Note: the PDK is modified. The flow below ran on ASAP7 with modified .lib files, in which the cells' delays, pin capacitances and power were randomly rescaled. The results are therefore not those of the original ASAP7. The other PDK files (.lef, .gds, wire RC) are unchanged.

File: config.mk
export PLATFORM = asap7
export DESIGN_NAME = bitcount_scheduler
export DESIGN_NICKNAME = d
export VERILOG_FILES = /design/src/rtl/bitcount_scheduler.sv
export SDC_FILE = /design/constraint.sdc
export NUM_CORES = 1
export LEC_CHECK = 0
export ABC_AREA = 0
export BUFFER_PORTS_ARGS = -buffer_cell BUFx3_ASAP7_75t_R
export CORE_MARGIN = 0.75
export CORE_UTILIZATION = 46
export CORNER = TC
export CTS_BUF_LIST = BUFx4_ASAP7_75t_R
export DETAILED_ROUTE_END_ITERATION = 10
export GPL_TIMING_DRIVEN = 0
export PLACE_DENSITY = 0.88
export SYNTH_ARGS = -nofsm -noshare
export SYNTH_HDL_FRONTEND = slang
export SYNTH_SLANG_ARGS = --single-unit
export TC_NLDM_LIB_FILES = /design/modified/asap7sc7p5t_AO_RVT_TT_nldm_211120.lib /design/modified/asap7sc7p5t_INVBUF_RVT_TT_nldm_220122.lib /design/modified/asap7sc7p5t_OA_RVT_TT_nldm_211120.lib /design/modified/asap7sc7p5t_SIMPLE_RVT_TT_nldm_211120.lib /design/modified/asap7sc7p5t_SEQ_RVT_TT_nldm_220123.lib
File: constraint.sdc
# times in ps, capacitances in fF
create_clock -name clock -period 395 [get_ports clock]
set_input_delay 39.5 -clock clock [delete_from_list [all_inputs] [get_ports clock]]
set_output_delay 39.5 -clock clock [all_outputs]
set_load 0.5 [all_outputs]
File: src/rtl/bitcount_scheduler.sv
// Round-robin scheduler that time-shares one ones-counting datapath among N_REQ requesters.
// The winner's operand is steered onto data_A and the datapath is stepped until A runs out of ones.
module bitcount_scheduler #(
    parameter int N_REQ  = 4,
    parameter int DATA_W = 8,
    parameter int CNT_W  = 4,
    parameter int IDX_W  = $clog2(N_REQ)
) (
    input  logic                    clock,
    input  logic                    reset,
    input  logic [N_REQ-1:0]        req,
    input  logic [N_REQ*DATA_W-1:0] req_data,
    output logic [N_REQ-1:0]        ack,
    output logic [CNT_W-1:0]        resp_result,
    output logic [IDX_W-1:0]        resp_id,
    output logic                    busy,
    output logic [DATA_W-1:0]       data_A,
    output logic                    load_A,
    output logic                    result_zero,
    output logic                    rightshift_A,
    output logic                    incr_result,
    input  logic                    z,
    input  logic                    a0,
    input  logic [CNT_W-1:0]        result
);

    typedef enum logic [1:0] {IDLE, COUNT, DONE} state_t;

    state_t                       state, state_next;
    logic [IDX_W-1:0]             grant_id, grant_next;
    logic [IDX_W-1:0]             rr_ptr, rr_next;
    logic [N_REQ-1:0][DATA_W-1:0] opnd;
    logic [IDX_W-1:0]             win_id, cand, sel_id;
    logic                         win_found;
    int                           slot;

    genvar gi;
    generate
        for (gi = 0; gi < N_REQ; gi++) begin : g_opnd
            assign opnd[gi] = req_data[gi*DATA_W +: DATA_W];
        end
    endgenerate

    // Scan downward from the farthest slot so the nearest requester at or after rr_ptr wins.
    always_comb begin
        win_found = 1'b0;
        win_id    = rr_ptr;
        cand      = '0;
        slot      = 0;
        for (int j = N_REQ-1; j >= 0; j--) begin
            slot = int'(rr_ptr) + j;
            if (slot >= N_REQ) slot = slot - N_REQ;
            cand = IDX_W'(slot);
            if (req[cand]) begin
                win_found = 1'b1;
                win_id    = cand;
            end
        end
    end

    assign sel_id = (state == IDLE) ? win_id : grant_id;
    assign data_A = opnd[sel_id];

    always_comb begin
        state_next   = state;
        grant_next   = grant_id;
        rr_next      = rr_ptr;
        load_A       = 1'b0;
        result_zero  = 1'b0;
        rightshift_A = 1'b0;
        incr_result  = 1'b0;
        ack          = '0;
        resp_id      = '0;
        resp_result  = '0;
        busy         = 1'b0;
        case (state)
            IDLE: begin
                if (win_found) begin
                    load_A      = 1'b1;
                    result_zero = 1'b1;
                    grant_next  = win_id;
                    state_next  = COUNT;
                end
            end
            COUNT: begin
                busy = 1'b1;
                if (z) begin
                    state_next = DONE;
                end else begin
                    rightshift_A = 1'b1;
                    incr_result  = a0;
                end
            end
            DONE: begin
                busy          = 1'b1;
                ack[grant_id] = 1'b1;
                resp_id       = grant_id;
                resp_result   = result;
                rr_next       = (grant_id == IDX_W'(N_REQ-1)) ? '0 : grant_id + IDX_W'(1);
                state_next    = IDLE;
            end
            default: state_next = IDLE;
        endcase
        // Quiet everything during reset so an aborted job can never produce an ack or strobe.
        if (reset) begin
            load_A       = 1'b0;
            result_zero  = 1'b0;
            rightshift_A = 1'b0;
            incr_result  = 1'b0;
            ack          = '0;
            resp_id      = '0;
            resp_result  = '0;
            busy         = 1'b0;
        end
    end

    always_ff @(posedge clock) begin
        if (reset) begin
            state    <= IDLE;
            grant_id <= '0;
            rr_ptr   <= '0;
        end else begin
            state    <= state_next;
            grant_id <= grant_next;
            rr_ptr   <= rr_next;
        end
    end

endmodule

File: asap7_excerpts/config.mk
# From asap7/config.mk (excerpt)
# A value set with ?= is a default, which the design's own settings replace.
export DONT_USE_CELLS          = *x1p*_ASAP7* *xp*_ASAP7*
export DONT_USE_CELLS          += SDF* ICG*
export IO_PLACER_H             ?= M4
export IO_PLACER_V             ?= M5
export MIN_ROUTING_LAYER       ?= M2
export MIN_CLK_ROUTING_LAYER   ?= M4
export MAX_ROUTING_LAYER       ?= M7
File: asap7_excerpts/tech.lef
# From asap7/lef/asap7_tech_1x_201209.lef (excerpt)
LAYER M1
  TYPE ROUTING ;
  DIRECTION VERTICAL ;
  PITCH 0.036 ;
  WIDTH 0.018 ;
END M1
LAYER M2
  TYPE ROUTING ;
  DIRECTION HORIZONTAL ;
  WIDTH 0.018 ;
  PITCH 0.045 0.036 ;
END M2
LAYER M3
  TYPE ROUTING ;
  DIRECTION VERTICAL ;
  PITCH 0.036 ;
  WIDTH 0.018 ;
END M3
LAYER M4
  TYPE ROUTING ;
  DIRECTION HORIZONTAL ;
  PITCH 0.048 ;
  WIDTH 0.024 ;
END M4
LAYER M5
  TYPE ROUTING ;
  DIRECTION VERTICAL ;
  PITCH 0.048 ;
  WIDTH 0.024 ;
END M5
LAYER M6
  TYPE ROUTING ;
  DIRECTION HORIZONTAL ;
  PITCH 0.064 ;
  WIDTH 0.032 ;
END M6
LAYER M7
  TYPE ROUTING ;
  DIRECTION VERTICAL ;
  PITCH 0.064 ;
  WIDTH 0.032 ;
  TYPE ROUTING ;
  DIRECTION VERTICAL ;
END M7
# From asap7/lef/asap7sc7p5t_28_R_1x_220121a.lef (excerpt)
SITE asap7sc7p5t
  CLASS CORE ;
  SIZE 0.054 BY 0.270 ;
END asap7sc7p5t
File: asap7_excerpts/setRC.tcl
# From asap7/setRC.tcl (excerpt)
# Resistance in kohm and capacitance in fF, per um of wire. Final timing uses extracted values instead.
set_layer_rc -layer M2 -resistance 4.62311E-02 -capacitance 1.84542E-01
set_layer_rc -layer M3 -resistance 3.63251E-02 -capacitance 1.53955E-01
set_layer_rc -layer M4 -resistance 2.03083E-02 -capacitance 1.89434E-01
set_layer_rc -layer M5 -resistance 1.93005E-02 -capacitance 1.71593E-01
set_layer_rc -layer M6 -resistance 1.18619E-02 -capacitance 1.76146E-01
set_layer_rc -layer M7 -resistance 1.25311E-02 -capacitance 1.47030E-01
set_wire_rc -signal -resistance 3.23151E-02 -capacitance 1.73323E-01
set_wire_rc -clock -resistance 5.13971E-02 -capacitance 1.44549E-01
File: asap7_excerpts/modified/cells.lib
/* Modified .lib (not the original ASAP7 values) */
/* An excerpt, not the whole library; the values are the modified ones that the flow read. It holds,
   for a selection of cell families, the type with the most instances after synthesis of run 1. Some
   cells of the worst setup path after layout of run 1 are included. Delay tables are given for some
   arcs of that path, cut to the rows and columns near its slews and loads. Further tables are
   examples, with their first few index points only. Units and nominal conditions, the same in each
   file, are given once. Everything else is left out. */
/* /design/modified/asap7sc7p5t_AO_RVT_TT_nldm_211120.lib (modified) */
library (asap7sc7p5t_AO_RVT_TT_nldm_211120) {
  delay_model : table_lookup;
  capacitive_load_unit (1,ff);
  leakage_power_unit : "1pW";
  time_unit : "1ps";
  voltage_unit : "1V";
  nom_voltage : 0.7;
  lu_table_template (delay_template_7x7_x1) {
    variable_1 : input_net_transition;
    variable_2 : total_output_net_capacitance;
  }
  power_lut_template (power_template_7x7_x1) {
    variable_1 : input_transition_time;
    variable_2 : total_output_net_capacitance;
  }
  cell (AO21x1_ASAP7_75t_R) {
    area : 0.08748;
    leakage_power () {
      value : 198.986;
    }
    pin (Y) {
      direction : output;
      function : "(A1 * A2) + (B)";
      max_capacitance : 46.08;
      timing () {
        related_pin : "A1";
        timing_sense : positive_unate;
        timing_type : combinational;
        cell_rise (delay_template_7x7_x1) {
          index_1 ("5, 10, 20");
          index_2 ("0.72, 1.44");
          values ( \
            "20.5308, 24.5604", \
            "21.895, 25.9227", \
            "24.4009, 28.4328" \
          );
        }
      }
      internal_power () {
        related_pin : "B";
        when : "(!A1 * !A2)";
        rise_power (power_template_7x7_x1) {
          index_1 ("5, 10, 20");
          index_2 ("0.72, 1.44");
          values ( \
            "0.137458, 0.142971", \
            "0.1318, 0.137002", \
            "0.126257, 0.130641" \
          );
        }
      }
    }
    pin (A1) {
      direction : input;
      capacitance : 0.600507;
      rise_capacitance : 0.600507;
      fall_capacitance : 0.591277;
    }
    pin (A2) {
      direction : input;
      capacitance : 0.615622;
      rise_capacitance : 0.615622;
      fall_capacitance : 0.615179;
    }
    pin (B) {
      direction : input;
      capacitance : 0.616396;
      rise_capacitance : 0.609671;
      fall_capacitance : 0.616396;
    }
  }
}
/* /design/modified/asap7sc7p5t_INVBUF_RVT_TT_nldm_220122.lib (modified) */
library (asap7sc7p5t_INVBUF_RVT_TT_nldm_211120) {
  lu_table_template (delay_template_7x7_x1) {
    variable_1 : input_net_transition;
    variable_2 : total_output_net_capacitance;
  }
  cell (BUFx6f_ASAP7_75t_R) {
    area : 0.1458;
    leakage_power () {
      value : 503.405;
    }
    pin (Y) {
      direction : output;
      function : "A";
      max_capacitance : 184.32;
      timing () {
        related_pin : "A";
        timing_sense : positive_unate;
        timing_type : combinational;
        cell_fall (delay_template_7x7_x1) {
          index_1 ("5, 10, 20, 40, 80");
          index_2 ("2.88, 5.76, 11.52, 23.04");
          values ( \
            "22.0396, 25.165, 30.3911, 39.7197", \
            "24.5833, 27.7113, 32.948, 42.2909", \
            "29.552, 32.6357, 37.8729, 47.1936", \
            "37.9104, 41.1472, 46.5664, 55.9635", \
            "49.4541, 52.9775, 58.6228, 68.2633" \
          );
        }
      }
    }
    pin (A) {
      direction : input;
      capacitance : 1.03447;
      rise_capacitance : 1.03345;
      fall_capacitance : 1.03447;
    }
  }
  cell (INVx1_ASAP7_75t_R) {
    area : 0.04374;
    leakage_power () {
      value : 96.1785;
    }
    pin (Y) {
      direction : output;
      function : "!A";
      max_capacitance : 46.08;
    }
    pin (A) {
      direction : input;
      capacitance : 0.452547;
      rise_capacitance : 0.452547;
      fall_capacitance : 0.452342;
    }
  }
  cell (INVx4_ASAP7_75t_R) {
    area : 0.08748;
    pin (Y) {
      direction : output;
      function : "!A";
      max_capacitance : 184.32;
      timing () {
        related_pin : "A";
        timing_sense : negative_unate;
        timing_type : combinational;
        cell_rise (delay_template_7x7_x1) {
          index_1 ("10, 20");
          index_2 ("2.88, 5.76, 11.52");
          values ( \
            "7.61805, 10.2854, 15.5142", \
            "10.1389, 13.6041, 19.0759" \
          );
        }
      }
    }
    pin (A) {
      direction : input;
      capacitance : 1.70561;
      rise_capacitance : 1.70535;
      fall_capacitance : 1.70561;
    }
  }
}
/* /design/modified/asap7sc7p5t_OA_RVT_TT_nldm_211120.lib (modified) */
library (asap7sc7p5t_OA_RVT_TT_nldm_211120) {
  lu_table_template (delay_template_7x7_x1) {
    variable_1 : input_net_transition;
    variable_2 : total_output_net_capacitance;
  }
  cell (OA21x2_ASAP7_75t_R) {
    area : 0.10206;
    leakage_power () {
      value : 291.628;
    }
    pin (Y) {
      direction : output;
      function : "(A1 * B) + (A2 * B)";
      max_capacitance : 92.16;
      timing () {
        related_pin : "A1";
        timing_sense : positive_unate;
        timing_type : combinational;
        cell_fall (delay_template_7x7_x1) {
          index_1 ("20, 40, 80");
          index_2 ("1.44, 2.88, 5.76");
          values ( \
            "20.4539, 23.0237, 27.2772", \
            "23.8567, 26.4443, 30.7282", \
            "28.9341, 31.6866, 36.115" \
          );
        }
      }
    }
    pin (A1) {
      direction : input;
      capacitance : 0.576871;
      rise_capacitance : 0.569031;
      fall_capacitance : 0.576871;
    }
    pin (A2) {
      direction : input;
      capacitance : 0.608287;
      rise_capacitance : 0.607281;
      fall_capacitance : 0.608287;
    }
    pin (B) {
      direction : input;
      capacitance : 0.59556;
      rise_capacitance : 0.59556;
      fall_capacitance : 0.587715;
    }
  }
}
/* /design/modified/asap7sc7p5t_SIMPLE_RVT_TT_nldm_211120.lib (modified) */
library (asap7sc7p5t_SIMPLE_RVT_TT_nldm_211120) {
  lu_table_template (delay_template_7x7_x1) {
    variable_1 : input_net_transition;
    variable_2 : total_output_net_capacitance;
  }
  power_lut_template (power_template_7x7_x1) {
    variable_1 : input_transition_time;
    variable_2 : total_output_net_capacitance;
  }
  cell (AND2x2_ASAP7_75t_R) {
    area : 0.08748;
    leakage_power () {
      value : 217.19;
    }
    pin (Y) {
      direction : output;
      function : "(A * B)";
      max_capacitance : 92.16;
      internal_power () {
        related_pin : "B";
        rise_power (power_template_7x7_x1) {
          index_1 ("5, 10");
          index_2 ("1.44, 2.88");
          values ( \
            "0.18035, 0.188515", \
            "0.176866, 0.184942" \
          );
        }
      }
    }
    pin (A) {
      direction : input;
      capacitance : 0.41566;
      rise_capacitance : 0.41566;
      fall_capacitance : 0.404289;
    }
    pin (B) {
      direction : input;
      capacitance : 0.452637;
      rise_capacitance : 0.452381;
      fall_capacitance : 0.452637;
    }
  }
  cell (AND5x2_ASAP7_75t_R) {
    area : 0.2916;
    pin (Y) {
      direction : output;
      function : "(A * B * C * D * E)";
      max_capacitance : 368.64;
      timing () {
        related_pin : "C";
        timing_sense : positive_unate;
        timing_type : combinational;
        cell_rise (delay_template_7x7_x1) {
          index_1 ("20, 40");
          index_2 ("5.76, 11.52");
          values ( \
            "72.7033, 91.3424", \
            "78.1381, 96.7754" \
          );
        }
      }
    }
    pin (A) {
      direction : input;
      capacitance : 0.857777;
      rise_capacitance : 0.852742;
      fall_capacitance : 0.857777;
    }
    pin (B) {
      direction : input;
      capacitance : 0.816115;
      rise_capacitance : 0.816115;
      fall_capacitance : 0.786755;
    }
    pin (C) {
      direction : input;
      capacitance : 0.840923;
      rise_capacitance : 0.840923;
      fall_capacitance : 0.810997;
    }
    pin (D) {
      direction : input;
      capacitance : 0.814951;
      rise_capacitance : 0.814951;
      fall_capacitance : 0.779745;
    }
    pin (E) {
      direction : input;
      capacitance : 0.804043;
      rise_capacitance : 0.804043;
      fall_capacitance : 0.770214;
    }
  }
  cell (NAND2x1_ASAP7_75t_R) {
    area : 0.08748;
    leakage_power () {
      value : 112.22;
    }
    pin (Y) {
      direction : output;
      function : "(!A) + (!B)";
      max_capacitance : 46.08;
      timing () {
        related_pin : "A";
        timing_sense : negative_unate;
        timing_type : combinational;
        cell_rise (delay_template_7x7_x1) {
          index_1 ("5, 10");
          index_2 ("0.72, 1.44, 2.88");
          values ( \
            "10.1696, 13.0745, 18.7403", \
            "11.8506, 14.8509, 20.4979" \
          );
        }
      }
    }
    pin (A) {
      direction : input;
      capacitance : 0.782245;
      rise_capacitance : 0.782245;
      fall_capacitance : 0.753637;
    }
    pin (B) {
      direction : input;
      capacitance : 0.782361;
      rise_capacitance : 0.781186;
      fall_capacitance : 0.782361;
    }
  }
  cell (NOR2x1_ASAP7_75t_R) {
    area : 0.08748;
    leakage_power () {
      value : 120.632;
    }
    pin (Y) {
      direction : output;
      function : "(!A * !B)";
      max_capacitance : 46.08;
    }
    pin (A) {
      direction : input;
      capacitance : 1.00136;
      rise_capacitance : 0.963743;
      fall_capacitance : 1.00136;
    }
    pin (B) {
      direction : input;
      capacitance : 1.01718;
      rise_capacitance : 1.01718;
      fall_capacitance : 1.01471;
    }
  }
  cell (NOR3x2_ASAP7_75t_R) {
    area : 0.2916;
    pin (Y) {
      direction : output;
      function : "(!A * !B * !C)";
      max_capacitance : 92.16;
      timing () {
        related_pin : "A";
        timing_sense : negative_unate;
        timing_type : combinational;
        cell_fall (delay_template_7x7_x1) {
          index_1 ("20, 40, 80");
          index_2 ("2.88, 5.76, 11.52");
          values ( \
            "12.652, 16.4547, 23.931", \
            "16.4591, 21.5028, 29.2086", \
            "21.8096, 28.4442, 38.7665" \
          );
        }
      }
    }
    pin (A) {
      direction : input;
      capacitance : 2.66285;
      rise_capacitance : 2.66285;
      fall_capacitance : 2.65501;
    }
    pin (B) {
      direction : input;
      capacitance : 2.60414;
      rise_capacitance : 2.50222;
      fall_capacitance : 2.60414;
    }
    pin (C) {
      direction : input;
      capacitance : 2.40228;
      rise_capacitance : 2.28919;
      fall_capacitance : 2.40228;
    }
  }
  cell (OR4x1_ASAP7_75t_R) {
    area : 0.10206;
    pin (Y) {
      direction : output;
      function : "(A) + (B) + (C) + (D)";
      max_capacitance : 46.08;
      timing () {
        related_pin : "A";
        timing_sense : positive_unate;
        timing_type : combinational;
        cell_rise (delay_template_7x7_x1) {
          index_1 ("5, 10, 20");
          index_2 ("0.72, 1.44");
          values ( \
            "10.3923, 12.7529", \
            "11.6974, 14.0468", \
            "13.9419, 16.2927" \
          );
        }
      }
    }
    pin (A) {
      direction : input;
      capacitance : 0.506749;
      rise_capacitance : 0.506749;
      fall_capacitance : 0.503623;
    }
    pin (B) {
      direction : input;
      capacitance : 0.469077;
      rise_capacitance : 0.459913;
      fall_capacitance : 0.469077;
    }
    pin (C) {
      direction : input;
      capacitance : 0.46561;
      rise_capacitance : 0.456475;
      fall_capacitance : 0.46561;
    }
    pin (D) {
      direction : input;
      capacitance : 0.482147;
      rise_capacitance : 0.471573;
      fall_capacitance : 0.482147;
    }
  }
  cell (OR5x1_ASAP7_75t_R) {
    area : 0.11664;
    leakage_power () {
      value : 106.783;
    }
    pin (Y) {
      direction : output;
      function : "(A) + (B) + (C) + (D) + (E)";
      max_capacitance : 46.08;
    }
    pin (A) {
      direction : input;
      capacitance : 0.439162;
      rise_capacitance : 0.439162;
      fall_capacitance : 0.438002;
    }
    pin (B) {
      direction : input;
      capacitance : 0.399217;
      rise_capacitance : 0.389433;
      fall_capacitance : 0.399217;
    }
    pin (C) {
      direction : input;
      capacitance : 0.397805;
      rise_capacitance : 0.38774;
      fall_capacitance : 0.397805;
    }
    pin (D) {
      direction : input;
      capacitance : 0.398341;
      rise_capacitance : 0.388485;
      fall_capacitance : 0.398341;
    }
    pin (E) {
      direction : input;
      capacitance : 0.430052;
      rise_capacitance : 0.419483;
      fall_capacitance : 0.430052;
    }
  }
  cell (XNOR2x2_ASAP7_75t_R) {
    area : 0.16038;
    leakage_power () {
      value : 269.652;
    }
    pin (Y) {
      direction : output;
      function : "(A * B) + (!A * !B)";
      max_capacitance : 92.16;
      timing () {
        related_pin : "A";
        timing_sense : positive_unate;
        timing_type : combinational;
        when : "B";
        cell_rise (delay_template_7x7_x1) {
          index_1 ("5, 10, 20");
          index_2 ("1.44, 2.88");
          values ( \
            "22.5675, 26.3761", \
            "23.7574, 27.5655", \
            "26.0743, 29.8697" \
          );
        }
      }
    }
    pin (A) {
      direction : input;
      capacitance : 0.710038;
      rise_capacitance : 0.706927;
      fall_capacitance : 0.710038;
    }
    pin (B) {
      direction : input;
      capacitance : 0.686454;
      rise_capacitance : 0.686454;
      fall_capacitance : 0.610112;
    }
  }
}
/* /design/modified/asap7sc7p5t_SEQ_RVT_TT_nldm_220123.lib (modified) */
library (asap7sc7p5t_SEQ_RVT_TT_nldm_220123) {
  lu_table_template (delay_template_7x7) {
    variable_1 : input_net_transition;
    variable_2 : total_output_net_capacitance;
  }
  power_lut_template (passive_power_template_7x1) {
    variable_1 : input_transition_time;
  }
  cell (DFFHQNx1_ASAP7_75t_R) {
    area : 0.2916;
    leakage_power () {
      value : 227.44;
    }
    pin (QN) {
      direction : output;
      function : "IQN";
      max_capacitance : 46.08;
      timing () {
        related_pin : "CLK";
        timing_sense : non_unate;
        timing_type : rising_edge;
        cell_fall (delay_template_7x7) {
          index_1 ("5, 10, 20");
          index_2 ("0.72, 1.44, 2.88");
          values ( \
            "53.1139, 59.236, 68.9655", \
            "55.1483, 61.2688, 70.9992", \
            "58.9758, 65.0981, 74.8265" \
          );
        }
      }
    }
    pin (CLK) {
      direction : input;
      capacitance : 0.365547;
      rise_capacitance : 0.36534;
      fall_capacitance : 0.365547;
      internal_power () {
        when : "(!D * !QN)";
        fall_power (passive_power_template_7x1) {
          index_1 ("5, 10, 20");
          values ( \
            "1.00995, 1.00391, 0.993531" \
          );
        }
      }
    }
    pin (D) {
      direction : input;
      capacitance : 0.430293;
      rise_capacitance : 0.430293;
      fall_capacitance : 0.427894;
    }
    ff (IQN,IQNN) {
      clocked_on : "CLK";
      next_state : "!D";
    }
  }
}
The following results are with the modified .lib, not the original.
* Cells and area after synthesis of run 1, for the excerpt's cell types
Instances and area:
- AND2x2 | count 34, area of all instances 2.974 um2
- AO21x1 | count 13, area of all instances 1.137 um2
- OA21x2 | count 10, area of all instances 1.021 um2
- OR5x1 | count 8, area of all instances 0.933 um2
- INVx1 | count 8, area of all instances 0.350 um2
- NOR2x1 | count 7, area of all instances 0.612 um2
- DFFHQNx1 | count 6, area of all instances 1.750 um2
- NAND2x1 | count 6, area of all instances 0.525 um2
- OR4x1 | count 4, area of all instances 0.408 um2
- BUFx6f | count 3, area of all instances 0.437 um2
- AND5x2 | count 1, area of all instances 0.292 um2
- XNOR2x2 | count 1, area of all instances 0.160 um2
- INVx4 | count 1, area of all instances 0.087 um2
- other types (13) | count 27, area of all instances 2.872 um2
- all cells | count 129, area of all instances 13.559 um2

* Worst setup path after layout of run 1, arc by arc
With extracted wires. A load is pins plus wire; the timer also models wire resistance, so a delay can differ from the table's value at that load.
Start of the path: path kind register to output, clock arrival at the launching flip-flop 62.8 ps
Arcs:
- DFFHQNx1 | timing arc CLK to QN, edge in and out rise to fall, input wire delay 0.0 ps, input transition 14.4 ps, fanout 1, load capacitance 1.23 fF, arc delay 61.1 ps
- BUFx6f | timing arc A to Y, edge in and out fall to fall, input wire delay 0.1 ps, input transition 26.9 ps, fanout 7, load capacitance 6.28 fF, arc delay 35.8 ps
- INVx4 | timing arc A to Y, edge in and out fall to rise, input wire delay 0.8 ps, input transition 17.6 ps, fanout 4, load capacitance 2.27 fF, arc delay 8.8 ps
- OR4x1 | timing arc A to Y, edge in and out rise to rise, input wire delay 0.2 ps, input transition 9.2 ps, fanout 1, load capacitance 0.60 fF, arc delay 11.1 ps
- AND4x2 | timing arc B to Y, edge in and out rise to rise, input wire delay 0.0 ps, input transition 7.0 ps, fanout 4, load capacitance 3.81 fF, arc delay 59.3 ps
- AND5x2 | timing arc C to Y, edge in and out rise to rise, input wire delay 0.5 ps, input transition 39.9 ps, fanout 5, load capacitance 5.20 fF, arc delay 75.8 ps
- NOR3x2 | timing arc A to Y, edge in and out rise to fall, input wire delay 1.2 ps, input transition 48.1 ps, fanout 8, load capacitance 5.40 fF, arc delay 21.9 ps
- OA21x2 | timing arc A1 to Y, edge in and out fall to fall, input wire delay 0.5 ps, input transition 26.7 ps, fanout 1, load capacitance 1.21 fF, arc delay 21.1 ps
- BUFx6f | timing arc A to Y, edge in and out fall to fall, input wire delay 0.1 ps, input transition 7.9 ps, fanout 1, load capacitance 0.90 fF, arc delay 21.3 ps
At the end point: data arrival time 382.5 ps, data required time 355.5 ps, path slack -27.0 ps

The following results are with the modified .lib, not the original.
==> qor.csv, run 1 <==
stage,metric,value,unit
clock_network,Clock Latency Late Sink,63,ps
detailed_routing,final wirelength,384,um
synthesis,Avg Inst Size Synth,0.1051,sq um
synthesis,Cell variety after synth,26,
critical_path,r2r setup slk,118,ps
critical_path,Worst R2R End,grant_id[0],
critical_path,family with the most delay on the worst path,simple AND/OR/NAND/NOR gates,
grt,first-pass GRT wire length,625,um
detailed_routing,WL per Instance,1.587,um
synthesis,dominant cells by area after synthesis,"AND2x2 22%, DFFHQNx1 13%, AO21x1 8.4%, OA21x2 7.5%, OR5x1 6.9%",
grt,All-Layer GR Usage,9.794,%
floorplan,Core ar.,27.70,sq um
sta,max_slew headroom,82.67,%
synthesis,Syn. warnings,1,
critical_path,Worst setup startpoint,rr_ptr[0],
pwr,peak supply drop,4.105,mV
detailed_routing,WL M3,183,um
critical_path,CP max stage delay,76,ps
detailed_routing,DR WL M4,49,um
synthesis,count of state elements after synthesis,6,
grt,number of global-route vias before repair,1461,
synthesis,Post-Syn Nets,173,
finish,Layout area overhead,62.69,%
critical_path,"Arr. time, crit path",382,ps
critical_path,origin of the critical flop-to-flop path,rr_ptr[0],
detailed_routing,drt pass-1 iters,3,
run_status,failing checks,negative setup slack,
placed_design,Buffers on Ports,65,
clock_network,root buf cell,BUFx4,
min_path,worst hold start,reset,
critical_path,WP depth,8,
detailed_routing,vias per cell,6.215,
placed_design,GPL Wtd Cong,0.5092,
floorplan,Die Ht,6.929,um
critical_path,CP dominant cell by count,BUFx6f,
critical_path,Worst Setup EP,data_A[1],
pwr,P_leak,31.49,nW
critical_path,slowest CP cell,AND5x2,
sta,Max Fclk,2.370,GHz
sta,"Hold Vio Cnt, Final",0,
clock_network,H-tree levels,1,
finish,share of layout cells above drive strength 1,68.14,%
pwr,total power,176.5,uW
critical_path,worst reg2reg path depth,7,
sta,period utilisation layout,106.8,%
job,maxcap violations,0,
critical_path,startpoint types,flip-flop,
grt,largest net degree at the start of global routing,11,
detailed_routing,Vias,1504,
sta,RSZ-0062 raised after global routing,yes,
sta,skew final,0.9647,ps
detailed_routing,drt initial violations,15,
clock_network,CTS sink cnt,6,
sta,Worst-Margin Slew,55.45,ps
synthesis,Synth Instances,129,
critical_path,crit path cell chain,BUFx6f -> INVx4 -> OR4x1 -> AND4x2 -> AND5x2 -> NOR3x2 -> OA21x2 -> BUFx6f,
floorplan,num ports,67,
sta,final setup vio count,8,
synthesis,mapped cell area,13.56,sq um
run_status,run status,"complete, but fails checks",
detailed_routing,Remaining DRCs,0,
sta,Final Worst Setup Slack,-26.99,ps
sta,crit path time final,422.0,ps
finish,"Core Util, Final",79.63,%
finish,nets,250,
synthesis,Yosys top cell area share,21.94,%
critical_path,Worst Path Max Fanout,8,
critical_path,Worst EP required,356,ps
critical_path,element type at the critical path end,output pin,
synthesis,Main synth FF type,DFFHQNx1,
detailed_routing,M2 wire length,125,um
floorplan,die area,48.01,sq um
pwr,Cell Pwr Density,8001,nW/um^2
grt,Overflow after GRT,0,
clock_network,CTS buffer count,3,
synthesis,top cell type by total area after synthesis,AND2x2,
placed_design,HPWL after DPL,303.4,um
finish,# diodes,0,
critical_path,worst path bufs/invs,3,
clock_network,CTS tree,done,
floorplan,Starting Density,48.95,%
min_path,Min-Delay Path Class,in2reg,
sta,Final Max Tran Viols,0,
clock_network,clock slew at reported path FFs,14,ps
critical_path,type of the worst setup path,reg2out,
floorplan,DIE WIDTH,6.929,um
synthesis,ys async rst share,0,%
clock_network,clk buf depth,2,
floorplan,row cnt,19,
detailed_routing,post-route antenna net violation count,0,
synthesis,register area share after synthesis,12.90,%
flip-flops by register name (all words and copies together), names as in the netlist:
register  flops
grant_id      2
rr_ptr        2
state         2
where the power goes:
group          internal [mW]  switching (mW)  leakage, nW
combinational         0.0815          0.0320         29.7
clock                 0.0208         0.00496        0.440
sequential            0.0363        0.000929         1.33
total                  0.139          0.0379         31.5
worst min-delay path by stage:
stage	to	slack (ps)	cells past startpoint
after floorplan	state[1]	39	2
after global placement	state[1]	64	3
after detailed placement	state[1]	64	3
after CTS	state[1]	6	3
after global routing	state[1]	7	3
final	state[1]	7	3
cells in the mapped netlist, types with 2 or more instances:
master	n
AND2x2	34
AO21x1	13
OA21x2	10
INVx1	8
OR5x1	8
NOR2x1	7
DFFHQNx1	6
NAND2x1	6
OA211x2	4
OR4x1	4
AND3x1	3
BUFx2	3
BUFx3	3
BUFx6f	3
OR3x1	3
AND4x1	2
AOI211x1	2
OR2x2	2
layout by cell type (no fill, tap or decap):
| cell type | Yosys | routed |
|---|---|---|
| AND2x2 | 34 | 34 |
| AND3x1 | 3 | 3 |
| AND4x1 | 2 | 2 |
| AND4x2 | 1 | 1 |
| AND5x1 | 0 | 1 |
| AND5x2 | 1 | 1 |
| AO21x1 | 13 | 13 |
| AOI211x1 | 2 | 2 |
| AOI21x1 | 1 | 1 |
| BUFx2 | 3 | 4 |
| BUFx3 | 3 | 61 |
| BUFx4 | 0 | 3 |
| BUFx4f | 0 | 2 |
| BUFx6f | 3 | 13 |
| DFFHQNx1 | 6 | 6 |
| INVx1 | 8 | 8 |
| INVx4 | 1 | 1 |
| NAND2x1 | 6 | 6 |
| NOR2x1 | 7 | 7 |
| NOR3x2 | 0 | 1 |
| OA211x2 | 4 | 4 |
| OA21x2 | 10 | 10 |
| OAI21x1 | 1 | 1 |
| OR2x2 | 2 | 2 |
| OR3x1 | 3 | 3 |
| OR4x1 | 4 | 4 |
| OR5x1 | 8 | 8 |
| XNOR2x2 | 1 | 1 |
| XOR2x2 | 1 | 1 |
worst reg2reg max path, stage delays in order, from the launching register on:
cell and delay [ps]:
DFFHQNx1 61, BUFx6f 36, INVx4 10, OR4x1 11, AND4x2 59, AND2x2 40, XNOR2x2 35, OA211x2 22
stage by stage:
step | area [sq um] | hold WS (ps) | std cells | setup slack [ps] | TNS, ps
CTS | 21.90 | 6.215 | 242 | -24.03 | -190.3
global placement | 20.35 | 63.81 | 232 | 31.56 | 0
floorplan | 13.56 | 39.46 | 129 | 68.34 | 0
finish | 22.06 | 6.905 | 242 | -26.99 | -212.7
detailed placement | 20.35 | 64.08 | 232 | 27.44 | 0
global route | 22.06 | 7.233 | 242 | -35.75 | -281.7
what timing repair did:
action / 4_1_cts / 5_1_grt
endpoints found under the setup margin: 8 / 8
setup buffers: 5 / 0
hold buffers: 1 / 0
pin swaps: 6 / 2
hold endpoints to repair: 1 / 0
gates resized for setup: 9 / 2
cloned: 1 / 0
kinds of logic after synthesis:
kind of cell              after synthesis  share of synthesized area (%)
and+or+nand+nor                        72                          51.08
AOI/OAI and AO/OA                      31                          23.66
buffers and inverters                  18                          10.00
DFF                                     6                          12.90
xor gates and xnor gates                2                          2.366
cell type report:
class | instances | area, sq um
buffer | 9 | 0.9769
clock buffer | 3 | 0.3062
fill | 146 | 5.642
inverter | 9 | 0.4374
multi-input combinational | 106 | 10.70
sequential | 6 | 1.750
tap | 38 | 1.108
timing repair buffer | 71 | 6.780
layer usage:
| layer | global-route usage, % | part of all wire (%) |
|---|---|---|
| M7 | 0 | 0 |
| M2 | 18.77 | 33 |
| M6 | 0 | 0 |
| M4 | 3.627 | 13 |
| M5 | 3.571 | 6.5 |
| M3 | 21.37 | 48 |
Note: power is estimated with default switching activity, not from simulation.
==> run 2, diff against run 1 <==
- ABC_AREA: 0 -> 1
- ABC_CLOCK_PERIOD_IN_PS: not set -> 395
- CORE_UTILIZATION: 46 -> 50
The following results are with the modified .lib, not the original.
==> run 2 against run 1 <==
  * The flow still finishes with violations (negative setup slack)
  * Highest routed layer unchanged
  * Count of clock-buffer cells in the layout unchanged
  * Via count increased by 15%
  * First-iteration DRC count increased by 6.7%
  * Flip-flop and latch count unchanged
  * Hold slack got worse by 2.5 ps
  * Synthesized area increased by 40%
  * Register-to-register slack got worse by 9 ps
==> qor.csv, run 2 <==
stage,metric,value,unit
synthesis,Post-Syn Nets,233,
sta,"Hold Vio Cnt, Final",0,
sta,RSZ-0062 raised after global routing,yes,
finish,Final Non-Filler Cells,317,
pwr,Clock power frac,10.5,%
synthesis,ys async rst share,0,%
pwr,Int Power,173.3,uW
critical_path,element type at the critical path end,output pin,
synthesis,Avg Inst Size Synth,0.1007,sq um
critical_path,r2r setup slk,108,ps
clock_network,hold buffers post-CTS,0,
placed_design,Buffers on Ports,66,
pwr,Net Sw Frac,30.93,%
sta,period utilisation layout,108.4,%
finish,nets,319,
critical_path,Worst Path Max Fanout,6,
sta,Max Fclk,2.336,GHz
min_path,Min-Delay Path Class,in2reg,
critical_path,"Arr. time, crit path",389,ps
pwr,switching power,77.63,uW
detailed_routing,drt initial violations,16,
finish,most frequent cells in the layout,"70 x BUFx3, 43 x NOR2x1, 40 x INVx1",
synthesis,Yosys top cell area share,19.77,%
critical_path,startpoint types,flip-flop,
clock_network,clk buf depth,2,
synthesis,register area share after synthesis,9.195,%
finish,Layout area overhead,50.73,%
pwr,P_leak,38.20,nW
floorplan,die area,58.80,sq um
clock_network,Clock Latency Late Sink,63,ps
synthesis,Cell variety after synth,25,
placed_design,GPL Wtd Cong,0.5388,
finish,share of layout cells above drive strength 1,47.62,%
clock_network,root buf cell,BUFx4,
detailed_routing,drt pass-1 iters,4,
clock_network,H-tree levels,1,
floorplan,Die Ht,7.668,um
critical_path,origin of the critical flop-to-flop path,rr_ptr[0],
sta,Final Worst Setup Slack,-33.00,ps
min_path,hold endpoint,state[1],
sta,Final Max Tran Viols,0,
grt,Overflow after GRT,0,
critical_path,type of the worst setup path,reg2out,
critical_path,Worst R2R End,grant_id[0],
sta,final setup vio count,9,
grt,number of global-route vias before repair,1798,
grt,first-pass GRT wire length,729,um
sta,Worst-Margin Slew,59.61,ps
pwr,combinational power share,73.7,%
sta,max_slew headroom,81.37,%
detailed_routing,post-route antenna net violation count,0,
floorplan,row cnt,22,
floorplan,Starting Density,52.03,%
sta,setup TNS,-256.8,ps
pwr,Cell Pwr Density,8753,nW/um^2
pwr,peak supply drop,2.991,mV
job,maxcap violations,0,
clock_network,CTS buffer count,3,
synthesis,Syn. warnings,1,
min_path,worst hold start,z,
floorplan,Core ar.,36.57,sq um
pwr,Sequential Power Share,15.8,%
placed_design,dpl cells,299,
clock_network,CTS sink cnt,6,
finish,"commonest non-fill, non-tap cell in the layout",BUFx3,
grt,largest net degree at the start of global routing,11,
floorplan,DIE WIDTH,7.668,um
run_status,failing checks,negative setup slack,
synthesis,top cell type by total area after synthesis,NOR2x1,
placed_design,HPWL after DPL,327.7,um
synthesis,most frequent cell after synthesis,NOR2x1,
detailed_routing,final wirelength,430,um
detailed_routing,vias per cell,5.435,
clock_network,clock slew at reported path FFs,16,ps
detailed_routing,Remaining DRCs,0,
clock_network,CTS tree,done,
finish,# diodes,0,
synthesis,top post-synthesis cells by count,"43 x NOR2x1, 41 x INVx1, 24 x OAI21x1",
floorplan,num ports,67,
grt,All-Layer GR Usage,9.433,%
pwr,total power,251.0,uW
synthesis,dominant cells by area after synthesis,"NOR2x1 20%, OAI21x1 15%, NOR2x2 11%, INVx1 9.4%, DFFHQNx1 9.2%",
critical_path,worst reg2reg path depth,10,
synthesis,Synth Instances,189,
min_path,Hold Path Depth,2,
run_status,run status,"complete, but fails checks",
finish,biggest regs,"grant_id x2, rr_ptr x2, state x2",
detailed_routing,Vias,1723,
synthesis,count of state elements after synthesis,6,
sta,skew final,1.726,ps
critical_path,Worst EP required,356,ps
detailed_routing,WL per Instance,1.356,um
synthesis,Main synth FF type,DFFHQNx1,
sta,crit path time final,428.0,ps
synthesis,mapped cell area,19.03,sq um
[run 2: metrics by stage]
step	hold WS (ps)	util (%)	setup slack [ps]	instance area, sq um
2_1_floorplan	46.24	-	44.11	19.03
3_3_place_gp	72.36	71.33	-2.786	26.08
3_5_place_dp	72.56	71.33	-4.064	26.08
4_1_cts	4.469	77.75	-29.90	28.43
5_1_grt	5.167	78.43	-46.99	28.68
6_report	4.372	78.43	-33.00	28.68
[run 2: metal layers]
metal / track usage, % / wire [um] / part of all wire (%)
M7: 0 / 0 / 0
M6: 0 / 0 / 0
M5: 1.897 / 11 / 2.6
M4: 3.589 / 49 / 11
M3: 20.08 / 215 / 50
M2: 19.81 / 153 / 36
[run 2: kinds of logic after synthesis]
kind of cell | count (synthesis) | share of synthesized area, %
AND/OR/NAND/NOR | 89 | 48.05
AO/OA/AOI/OAI | 40 | 23.83
XOR/XNOR | 3 | 2.682
buffers and inverters | 51 | 16.25
flip-flops | 6 | 9.195
[run 2: power groups by stage]
stage	clock [mW]	sequential (mW)	combinational (mW)
floorplan	0	0.0404	0.104
global placement	0	0.0406	0.146
detailed placement	0	0.0406	0.147
CTS	0.0262	0.0397	0.178
global route	0.0271	0.0398	0.192
finish	0.0263	0.0397	0.185
[run 2: layout make-up]
cell class	count	area, sq um
inverters	44	2.143
clock buffers	3	0.3062
flip-flops and latches	6	1.750
fillers	183	7.888
repair buffers	82	7.990
multi-input cells	132	14.32
well taps	44	1.283
plain buffers	6	0.8894
[run 2: worst max-delay path, cell delays in order, from the launching register on]
cell	delay, ps
DFFHQNx1	76
BUFx12f	41
NOR2x1	19
NOR3x1	20
NOR2x1	15
NOR2x2	14
NOR2x1	13
OAI21x1	10
OAI21x1	19
INVx6	13
BUFx12f	28
OAI21x1	10
NOR2x1	13
NOR2x2	8
BUFx6f	20
[run 2: how the worst max path moves through the flow]
stage | start | end | slack (ps)
after floorplan | rr_ptr[0] | data_A[0] | 44
after global placement | rr_ptr[0] | data_A[0] | -3
after detailed placement | rr_ptr[0] | data_A[0] | -4
after CTS | rr_ptr[0] | data_A[4] | -30
after global routing | rr_ptr[0] | data_A[0] | -47
final | rr_ptr[0] | data_A[0] | -33
[run 2: repair_timing]
| item | in CTS | in global routing |
|---|---|---|
| hold endpoints to repair | 0 | 0 |
| pin swaps | 7 | 4 |
| gates cloned | 2 | 0 |
| setup endpoints to repair | 8 | 9 |
| setup buffers | 14 | 0 |
| gates resized for setup | 10 | 5 |
